### src/rtl/snn_pkg.sv
// rtl/snn_pkg.sv - shared state type and constants for the SNN load sequencer
package snn_pkg;

  typedef enum logic [2:0] {
    S_LOAD,
    S_WRITE,
    S_START,
    S_WAIT_DONE,
    S_TX,
    S_TX_WAIT
  } snn_load_state_t;

  localparam int         NUM_PIXELS_DEFAULT = 784;
  localparam logic [7:0] ASCII_ZERO         = 8'h30;

  // Digits 10..15 deliberately run on past '9' into ':'..'?'.
  function automatic logic [7:0] digit_to_ascii(input logic [3:0] digit);
    return ASCII_ZERO + {4'h0, digit};
  endfunction

endpackage

### src/rtl/snn_byte_hold.sv
// rtl/snn_byte_hold.sv - one-deep received-byte holding register with sticky overrun
module snn_byte_hold (
  input  logic       clk,
  input  logic       rst_n,
  input  logic       push,
  input  logic [7:0] data,
  input  logic       pop,
  output logic       valid,
  output logic [7:0] q,
  output logic       overrun
);

  logic       r_valid;
  logic [7:0] r_q;
  logic       r_overrun;

  always_ff @(posedge clk or negedge rst_n) begin
    if (!rst_n) begin
      r_valid   <= 1'b0;
      r_q       <= 8'h00;
      r_overrun <= 1'b0;
    end else begin
      // A byte arriving while the slot drains this cycle replaces it.
      if (push && (!r_valid || pop)) begin
        r_valid <= 1'b1;
        r_q     <= data;
      end else if (pop) begin
        r_valid <= 1'b0;
      end
      if (push && r_valid && !pop) begin
        r_overrun <= 1'b1;
      end
    end
  end

  assign valid   = r_valid;
  assign q       = r_q;
  assign overrun = r_overrun;

endmodule

### src/rtl/snn_load_ctrl.sv
// rtl/snn_load_ctrl.sv - UART image loader, inference kick-off and ASCII result return
module snn_load_ctrl
  import snn_pkg::*;
#(
  parameter int NUM_PIXELS = NUM_PIXELS_DEFAULT,
  parameter int ADDR_WIDTH = 10
) (
  input  logic                  clk,
  input  logic                  rst_n,
  input  logic                  rx_rdy,
  input  logic [7:0]            rx_data,
  output logic                  ram_we,
  output logic [ADDR_WIDTH-1:0] ram_addr,
  output logic                  ram_data,
  output logic                  core_start,
  input  logic                  core_done,
  input  logic [3:0]            core_digit,
  output logic                  tx_start,
  output logic [7:0]            tx_data,
  input  logic                  tx_rdy,
  output logic                  busy,
  output logic                  overrun
);

  localparam logic [ADDR_WIDTH-1:0] PIX_END = ADDR_WIDTH'(NUM_PIXELS);

  snn_load_state_t       r_state;
  logic [7:0]            r_shift;
  logic [3:0]            r_bit_cnt;
  logic [ADDR_WIDTH-1:0] r_pix_cnt;
  logic                  r_ram_we;
  logic [ADDR_WIDTH-1:0] r_ram_addr;
  logic                  r_ram_data;
  logic                  r_core_start;
  logic                  r_tx_start;
  logic [7:0]            r_tx_data;
  logic                  r_tx_seen_busy;

  logic       w_push;
  logic       w_pop;
  logic       w_hold_valid;
  logic [7:0] w_hold_q;
  logic       w_overrun;
  logic       w_byte_done;
  logic       w_next_bit;
  logic [7:0] w_src;

  assign w_push      = rx_rdy && ((r_state == S_LOAD) || (r_state == S_WRITE));
  assign w_byte_done = (r_state == S_WRITE) && (r_bit_cnt == 4'd8);
  assign w_next_bit  = (r_state == S_WRITE) && (r_bit_cnt != 4'd8);
  // A held byte is taken either from idle or straight after the previous byte's
  // eighth write, unless the image is already complete.
  assign w_pop       = w_hold_valid &&
                       ((r_state == S_LOAD) || (w_byte_done && (r_pix_cnt != PIX_END)));
  assign w_src       = w_pop ? w_hold_q : r_shift;

  snn_byte_hold u_hold (
    .clk     (clk),
    .rst_n   (rst_n),
    .push    (w_push),
    .data    (rx_data),
    .pop     (w_pop),
    .valid   (w_hold_valid),
    .q       (w_hold_q),
    .overrun (w_overrun)
  );

  always_ff @(posedge clk or negedge rst_n) begin
    if (!rst_n) begin
      r_state        <= S_LOAD;
      r_shift        <= 8'h00;
      r_bit_cnt      <= 4'd0;
      r_pix_cnt      <= '0;
      r_ram_we       <= 1'b0;
      r_ram_addr     <= '0;
      r_ram_data     <= 1'b0;
      r_core_start   <= 1'b0;
      r_tx_start     <= 1'b0;
      r_tx_data      <= 8'h00;
      r_tx_seen_busy <= 1'b0;
    end else begin
      r_core_start <= 1'b0;
      r_tx_start   <= 1'b0;
      case (r_state)
        S_LOAD, S_WRITE: begin
          if (w_pop || w_next_bit) begin
            r_state    <= S_WRITE;
            r_ram_we   <= 1'b1;
            r_ram_addr <= r_pix_cnt;
            r_ram_data <= w_src[0];
            r_shift    <= {1'b0, w_src[7:1]};
            r_bit_cnt  <= w_pop ? 4'd1 : r_bit_cnt + 4'd1;
            r_pix_cnt  <= r_pix_cnt + 1'b1;
          end else begin
            r_ram_we <= 1'b0;
            if (w_byte_done) begin
              if (r_pix_cnt == PIX_END) begin
                r_state      <= S_START;
                r_core_start <= 1'b1;
              end else begin
                r_state <= S_LOAD;
              end
            end
          end
        end
        S_START: begin
          r_state <= S_WAIT_DONE;
        end
        S_WAIT_DONE: begin
          if (core_done) begin
            r_tx_data <= digit_to_ascii(core_digit);
            r_state   <= S_TX;
          end
        end
        S_TX: begin
          if (tx_rdy) begin
            r_tx_start     <= 1'b1;
            r_tx_seen_busy <= 1'b0;
            r_state        <= S_TX_WAIT;
          end
        end
        S_TX_WAIT: begin
          // tx_rdy is still high right after the pulse; only a low-then-high counts.
          if (!tx_rdy) begin
            r_tx_seen_busy <= 1'b1;
          end else if (r_tx_seen_busy) begin
            r_pix_cnt <= '0;
            r_state   <= S_LOAD;
          end
        end
        default: begin
          r_state <= S_LOAD;
        end
      endcase
    end
  end

  assign ram_we     = r_ram_we;
  assign ram_addr   = r_ram_addr;
  assign ram_data   = r_ram_data;
  assign core_start = r_core_start;
  assign tx_start   = r_tx_start;
  assign tx_data    = r_tx_data;
  assign busy       = (r_state != S_LOAD);
  assign overrun    = w_overrun;

endmodule

### config.mk
export PLATFORM = asap7
export DESIGN_NAME = snn_load_ctrl
export DESIGN_NICKNAME = d
export VERILOG_FILES = /design/src/rtl/snn_pkg.sv /design/src/rtl/snn_byte_hold.sv /design/src/rtl/snn_load_ctrl.sv
export SDC_FILE = /design/constraint.sdc
export NUM_CORES = 1
export LEC_CHECK = 0
export BUFFER_PORTS_ARGS = -buffer_cell BUFx2_ASAP7_75t_R
export CORE_ASPECT_RATIO = 0.8
export CORE_MARGIN = 2
export CORE_UTILIZATION = 55
export CORNER = BC
export DETAILED_ROUTE_END_ITERATION = 8
export GPL_TIMING_DRIVEN = 0
export PLACE_DENSITY = 0.77
export SLEW_MARGIN = 25
export SYNTH_ARGS = -nofsm -noshare
export SYNTH_HDL_FRONTEND = slang
export SYNTH_SLANG_ARGS = --single-unit
### constraint.sdc
# times in ps, capacitances in fF
create_clock -name clk -period 350 [get_ports clk]
set_input_delay 35 -clock clk [delete_from_list [all_inputs] [get_ports clk]]
set_output_delay 35 -clock clk [all_outputs]
set_load 5 [all_outputs]
# Word-level counts from Yosys, hierarchy flattened
# Index checks and enable logic that the tools add are counted.
# W data, S select, Z words.
dict set report classes {
  reduce_logical 25
  n_mux 26
  eq_ne 16
  addsub 3
}
# cell n
set op_table {}
lappend op_table {{$mux W10} 3}
lappend op_table {{$pmux W10 S2} 1}
lappend op_table {{$mux W3} 6}
lappend op_table {{$pmux W3 S5} 1}
lappend op_table {{$ne A2 B2 Y1 const B} 6}
lappend op_table {{$mux W1} 11}
lappend op_table {{$add A10 B1 Y10 const B} 1}
lappend op_table {{$eq A10 B10 Y1 const B} 1}
lappend op_table {{$ne A10 B10 Y1 const B} 1}
lappend op_table {{$logic_and A1 B1 Y1} 8}
lappend op_table {{$mux W8} 1}
lappend op_table {{$add A6 B4 Y7 const A} 1}
lappend op_table {{$eq A3 B2 Y1 const B} 2}
lappend op_table {{$eq A3 B3 Y1 const B} 2}
lappend op_table {{$reduce_bool A2 Y1} 3}
lappend op_table {{$reduce_and A5 Y1} 1}
lappend op_table {{$add A4 B1 Y4 const B} 1}
lappend op_table {{$eq A4 B4 Y1 const B} 1}
lappend op_table {{$logic_or A1 B1 Y1} 4}
lappend op_table {{$mux W4} 1}
lappend op_table {{$ne A4 B4 Y1 const B} 1}
lappend op_table {{$reduce_and A2 Y1} 2}
lappend op_table {{$reduce_and A4 Y1} 1}
lappend op_table {{$eq A3 B1 Y1 const B} 1}
lappend op_table {{8 further kinds} 9}
dict set report word_totals {
  word_cells 84
  output_inout_bits 24
  register_bits 57
  input_bits 17
}

# Depth between registers and ports, before layout
dict set report depth {
  ltp_word 8
  mapped_depth 7
  ltp_nobuf 5
}

# Hierarchy
# A second synthesis with hierarchy kept.
dict set report unflattened {
  cells_unflattened 305
  area_unflattened_um2 44.061
}
# module cells_each n_inst seq_area_each_um2 area_each_um2
set modules_own_cells {}
lappend modules_own_cells {snn_load_ctrl 261 1 16.680 37.194}
lappend modules_own_cells {snn_byte_hold 44 1 3.791 6.867}

# Least setup slack after synthesis
# Ideal clock, no wire load.
dict set report synth_path {
  path_kind {register to register}
  startpoint {register r_pix_cnt[5]}
  endpoint {register r_shift[0]}
  path_stages_with_launch 7
  required_time_ps 334.6
  path_slack_ps 146.2
  setup_ps 15.4
  arrival_ps 188.4
  n_path_buf 1
  path_cell_list {DFFASRHQNx1 -> AND2x4 -> AND5x2 -> AO221x2 -> BUFx6f -> OR3x4 -> OAI21x1}
}
dict set report synth_via {
  elab_chain_len 6
  elab_cells_between_ends 7
  cone_classes {1 x eq/ne; 1 x mux; 5 x reduce/logical}
}
# item line_no
set synth_lines {}
lappend synth_lines {{start: declaration} snn_load_ctrl.sv:30} ;# logic [ADDR_WIDTH-1:0] r_pix_cnt;
lappend synth_lines {{start signal: assignment} snn_load_ctrl.sv:93} ;# r_pix_cnt <= r_pix_cnt + 1'b1;
lappend synth_lines {{$ne A10 B10 Y1 (*)} snn_load_ctrl.sv:54} ;# ((r_state == S_LOAD) || (w_byte_done && (r_pix_cnt != PIX_END)));
lappend synth_lines {{$logic_and A1 B1 Y1 (*)} snn_load_ctrl.sv:54}
lappend synth_lines {{$logic_or A1 B1 Y1 (*)} snn_load_ctrl.sv:54}
lappend synth_lines {{$logic_and A1 B1 Y1 (*)} snn_load_ctrl.sv:53} ;# assign w_pop = w_hold_valid &&
lappend synth_lines {{$logic_or A1 B1 Y1} snn_load_ctrl.sv:86} ;# if (w_pop || w_next_bit) begin
lappend synth_lines {{$reduce_and A2 Y1 (no source line)} n/a}
lappend synth_lines {{end signal: assignment} snn_load_ctrl.sv:91} ;# r_shift <= {1'b0, w_src[7:1]};
lappend synth_lines {{end: declaration} snn_load_ctrl.sv:28} ;# logic [7:0] r_shift;
# Every way passes the cells marked *; elsewhere a longest branch is shown, timed or not.
# A chain may end at the register's enable or synchronous reset.

# Final worst setup path
dict set report layout_path {
  startpoint {register r_pix_cnt[5]}
  endpoint {register r_ram_addr[5], in the netlist ram_addr[5]}
}
dict set report layout_via {
  elab_chain_len 6
}
# item line_no
set layout_lines {}
lappend layout_lines {{$ne A10 B10 Y1} snn_load_ctrl.sv:54}
lappend layout_lines {{$logic_and A1 B1 Y1} snn_load_ctrl.sv:54}
lappend layout_lines {{$logic_or A1 B1 Y1} snn_load_ctrl.sv:54}
lappend layout_lines {{$logic_and A1 B1 Y1} snn_load_ctrl.sv:53}
lappend layout_lines {{$logic_or A1 B1 Y1} snn_load_ctrl.sv:86}
lappend layout_lines {{$reduce_and A2 Y1 (no source line)} n/a}
lappend layout_lines {{end signal: assignment} snn_load_ctrl.sv:89} ;# r_ram_addr <= r_pix_cnt;
lappend layout_lines {{end: declaration} snn_load_ctrl.sv:32} ;# logic [ADDR_WIDTH-1:0] r_ram_addr;
# Parallel ways exist; a longest one is shown, timed or not.

==> results.py <==
metrics = {
    "outcome": {
        "status": "finished, final reports clean",
    },
    "critical_path": {
        "cp_top_family": "simple AND/OR/NAND/NOR gates",
        "cp_cell_sequence": "AND2x4, AND5x2, AND3x1, OR3x1, BUFx3, AOI21x1",
        "cp-end-kind": "register",
        "worst-path-buf-inv": 1,
        "cp.required_ps": 379,
        "arrival_ps": 254,
        "cp_max_fo": 10,
        "worstSetupPathType": "reg2reg",
        "crit_slowest_cell": "DFFASRHQNx1",
        "startpoint_type": "register",
        "rrSetupSlack_ps": 125,
        "max_stage_delay_ps": 65,
    },
    "clocking": {
        "root_buffer": "BUFx2",
        "cts_setup_buffers": 0,
        "h-tree-depth": 2,
        "clkLatencyLatePin_ps": 42,
        "clockBufferDepth": 2,
        "clk_pin_slew_worst_paths_ps": 32,
        "cts_made_buffers": 5,
        "cts.sinks": 54,
        "cts_tree": "built",
    },
    "floorplan": {
        "fp-row-count": 29,
        "die_area_sq_um": 168.4,
        "die_w_um": 14.02,
        "io-pin-count": 41,
        "die_h_um": 12.01,
        "start_util": 0.5677,
        "coreArea_sq_um": 77.80,
    },
    "finish": {
        "area_growth_pct": 17.27,
        "fillers": 438,
        "antenna_cells": 0,
        "layout.nets": 428,
        "design_area_sq_um": 51.79,
        "drive_gt1_frac": 0.2774,
    },
    "route": {
        "dr_wl_m4_um": 121,
        "dr.pass1.iters": 4,
        "wl_m3_um": 368,
        "postRouteAntennaNets": 0,
        "wl_m2_um": 336,
        "routedWlPerCell_um": 1.812,
        "post-route-drc-count": 0,
        "vias": 3175,
        "vias_per_cell": 6.770,
        "totalWireLength_um": 850,
        "drt_iter0_drc": 100,
    },
    "power": {
        "powerDensity_nw_per_um2": 17710,
        "power_leakage_nw": 27.83,
        "max-vdd-ir-drop_mv": 5.175,
    },
    "sta": {
        "slew-limit-headroom": 0.4203,
        "maxClockFrequency_mhz": 4446,
        "tightest_slew_ps": 185.5,
        "finalSetupViolations": 0,
        "final_max_slew_viol_count": 0,
        "final.period_utilization": 0.6426,
        "hold_ws_ps": 4.491,
        "setup_ws_ps": 125.1,
        "finalSetupTns_ps": 0,
        "fin_skew_ps": 4.143,
        "hold_violations": 0,
        "rsz0062_at_grt": "false",
        "fin_crit_ps": 224.9,
    },
    "placement": {
        "place_area_sq_um": 50.99,
        "post-place-ws_ps": 132.9,
        "routabilityCongestion": 0.5890,
        "io_buffers": 38,
        "dp_hpwl_um": 647.3,
    },
    "synthesis": {
        "yosys_warnings": 1,
        "yosysMostFrequentCell": "DFFASRHQNx1",
        "synth_cells": 308,
        "synthSimpleGateAreaFrac": 0.2364,
        "synth_area_leader_cell": "DFFASRHQNx1",
        "synth_cell_types": 42,
        "synth_xor_area_frac": 0.007263,
        "seq_area_frac_synth": 0.4635,
        "ys_seq_elements": 54,
        "synthAdderAreaFrac": 0,
        "synth_async_sr_flop_share": 1.000,
        "synth_compound_area_frac": 0.2044,
        "synth_comb_area_leader": "simple AND/OR/NAND/NOR gates",
        "synthTopCellsByArea": "DFFASRHQNx1, AO21x1, INVx1",
        "synth.top_cell.area_share": 0.4635,
        "synth_common_cells": "DFFASRHQNx1, INVx1, AO21x1, AND3x1, AND4x1",
        "avgSynthCellArea_sq_um": 0.1434,
        "synth_area_sq_um": 44.16,
        "ys.flop_type": "DFFASRHQNx1",
    },
    "run": {
        "cap_viol_max_count": 0,
    },
    "global_routing": {
        "grt.total_usage": 0.06229,
        "grt_pass1_wl_um": 1411,
        "gr-total-overflow": 0,
        "grt_pass1_vias": 2859,
        "grt_max_degree": 55,
    },
    "min_path": {
        "hp-class": "in2reg",
    },
}
==> stage by stage <==
stage / total power [mW] / utilization / std cells
finish: 0.9173 / 0.6657 / 469
global route: 0.9515 / 0.6657 / 469
CTS: 0.9174 / 0.6619 / 465
detailed placement: 0.8281 / 0.6554 / 458
global placement: 0.8206 / 0.6554 / 458
floorplan: 0.7568 / - / 362
==> cell families (layout without fill, tap and decap cells) <==
logic type	count (synthesis)	in the layout
xor+xnor	2	2
simple gates	104	104
other cells	2	56
buf+inv	68	117
compound gates	78	78
flops	54	54
==> repair_timing <==
action                                 CTS  global route
hold buffers                             0             4
resized for setup                        0             0
endpoints found under the hold margin    0             4
setup endpoints to repair                0             0
==> power by group <==
| part | total (mW) | switching [mW] | internal [mW] |
|---|---|---|---|
| sequential | 0.404 | 0.0773 | 0.327 |
| clock | 0.0946 | 0.0678 | 0.0268 |
| combinational | 0.418 | 0.216 | 0.203 |
| total | 0.917 | 0.361 | 0.557 |
==> layout make-up <==
type,count,area (sq um),share of cell area
tap,58,1.691,0.03266
buffer,20,1.706,0.03294
multi-input combinational,184,19.79,0.3820
tie,56,2.449,0.04730
sequential,54,20.47,0.3953
timing repair buffer,42,3.062,0.05912
clock buffer,7,0.5103,0.009854
inverter,48,2.114,0.04082
==> flip-flops by register name, indices dropped and copies added (netlist names) <==
| name | count |
|---|---|
| r_pix_cnt | 10 |
| ram_addr | 10 |
| u_hold.q | 8 |
| r_shift | 7 |
| tx_data | 5 |
| r_bit_cnt | 4 |
| r_state | 3 |
| core_start | 1 |
| r_tx_seen_busy | 1 |
| ram_data | 1 |
| ram_we | 1 |
| tx_start | 1 |
| u_hold.overrun | 1 |
| u_hold.valid | 1 |
==> worst reg2reg max path: stages, from the launching register on <==
cell and delay (ps):
DFFASRHQNx1 65, AND2x4 25, AND5x2 27, AND3x1 22, OR3x1 32, BUFx3 27
AOI21x1 15
==> layer usage <==
metal  GRT usage  up-vias  part of all wire
M1             -     1211                 -
M2        0.1625     1710              0.40
M3        0.1050      226              0.43
M4       0.02578       28              0.14
M5       0.01466        0             0.028
M6             0        0                 0
M7             0        -                 0
==> path summary, 6_finish.rpt <==
path,from,to,depth (start not counted)
max reg2reg,r_pix_cnt[5],ram_addr[5],6
min,rx_data[2],u_hold.q[2],2
min in group asynchronous,rst_n,ram_addr[4],1
max in group asynchronous,rst_n,r_state[0],1
max,r_pix_cnt[5],ram_addr[5],6
min reg2reg,u_hold.overrun,u_hold.overrun,1
==> cells in the final DEF, fill, tap and decap left out, types with 2 or more instances in the layout <==
cell type and count:
BUFx2 62, DFFASRHQNx1 54, TIEHIx1 54, INVx1 47, AO21x1 27, AND3x1 21, AND4x1 17, AOI21x1 15
NAND2x1 12, OA21x2 11, NOR2x1 10, AND2x2 8, OAI21x1 8, OR3x1 7, AND5x1 6, OR3x4 6
OR2x2 5, BUFx3 4, AOI221x1 4, OR4x1 3, BUFx6f 2, NAND3x1 2, AO221x2 2, OR5x1 2
AO221x1 2, OA22x2 2, OA211x2 2, TIELOx1 2
No activity file was read; power rests on OpenSTA's default activity.
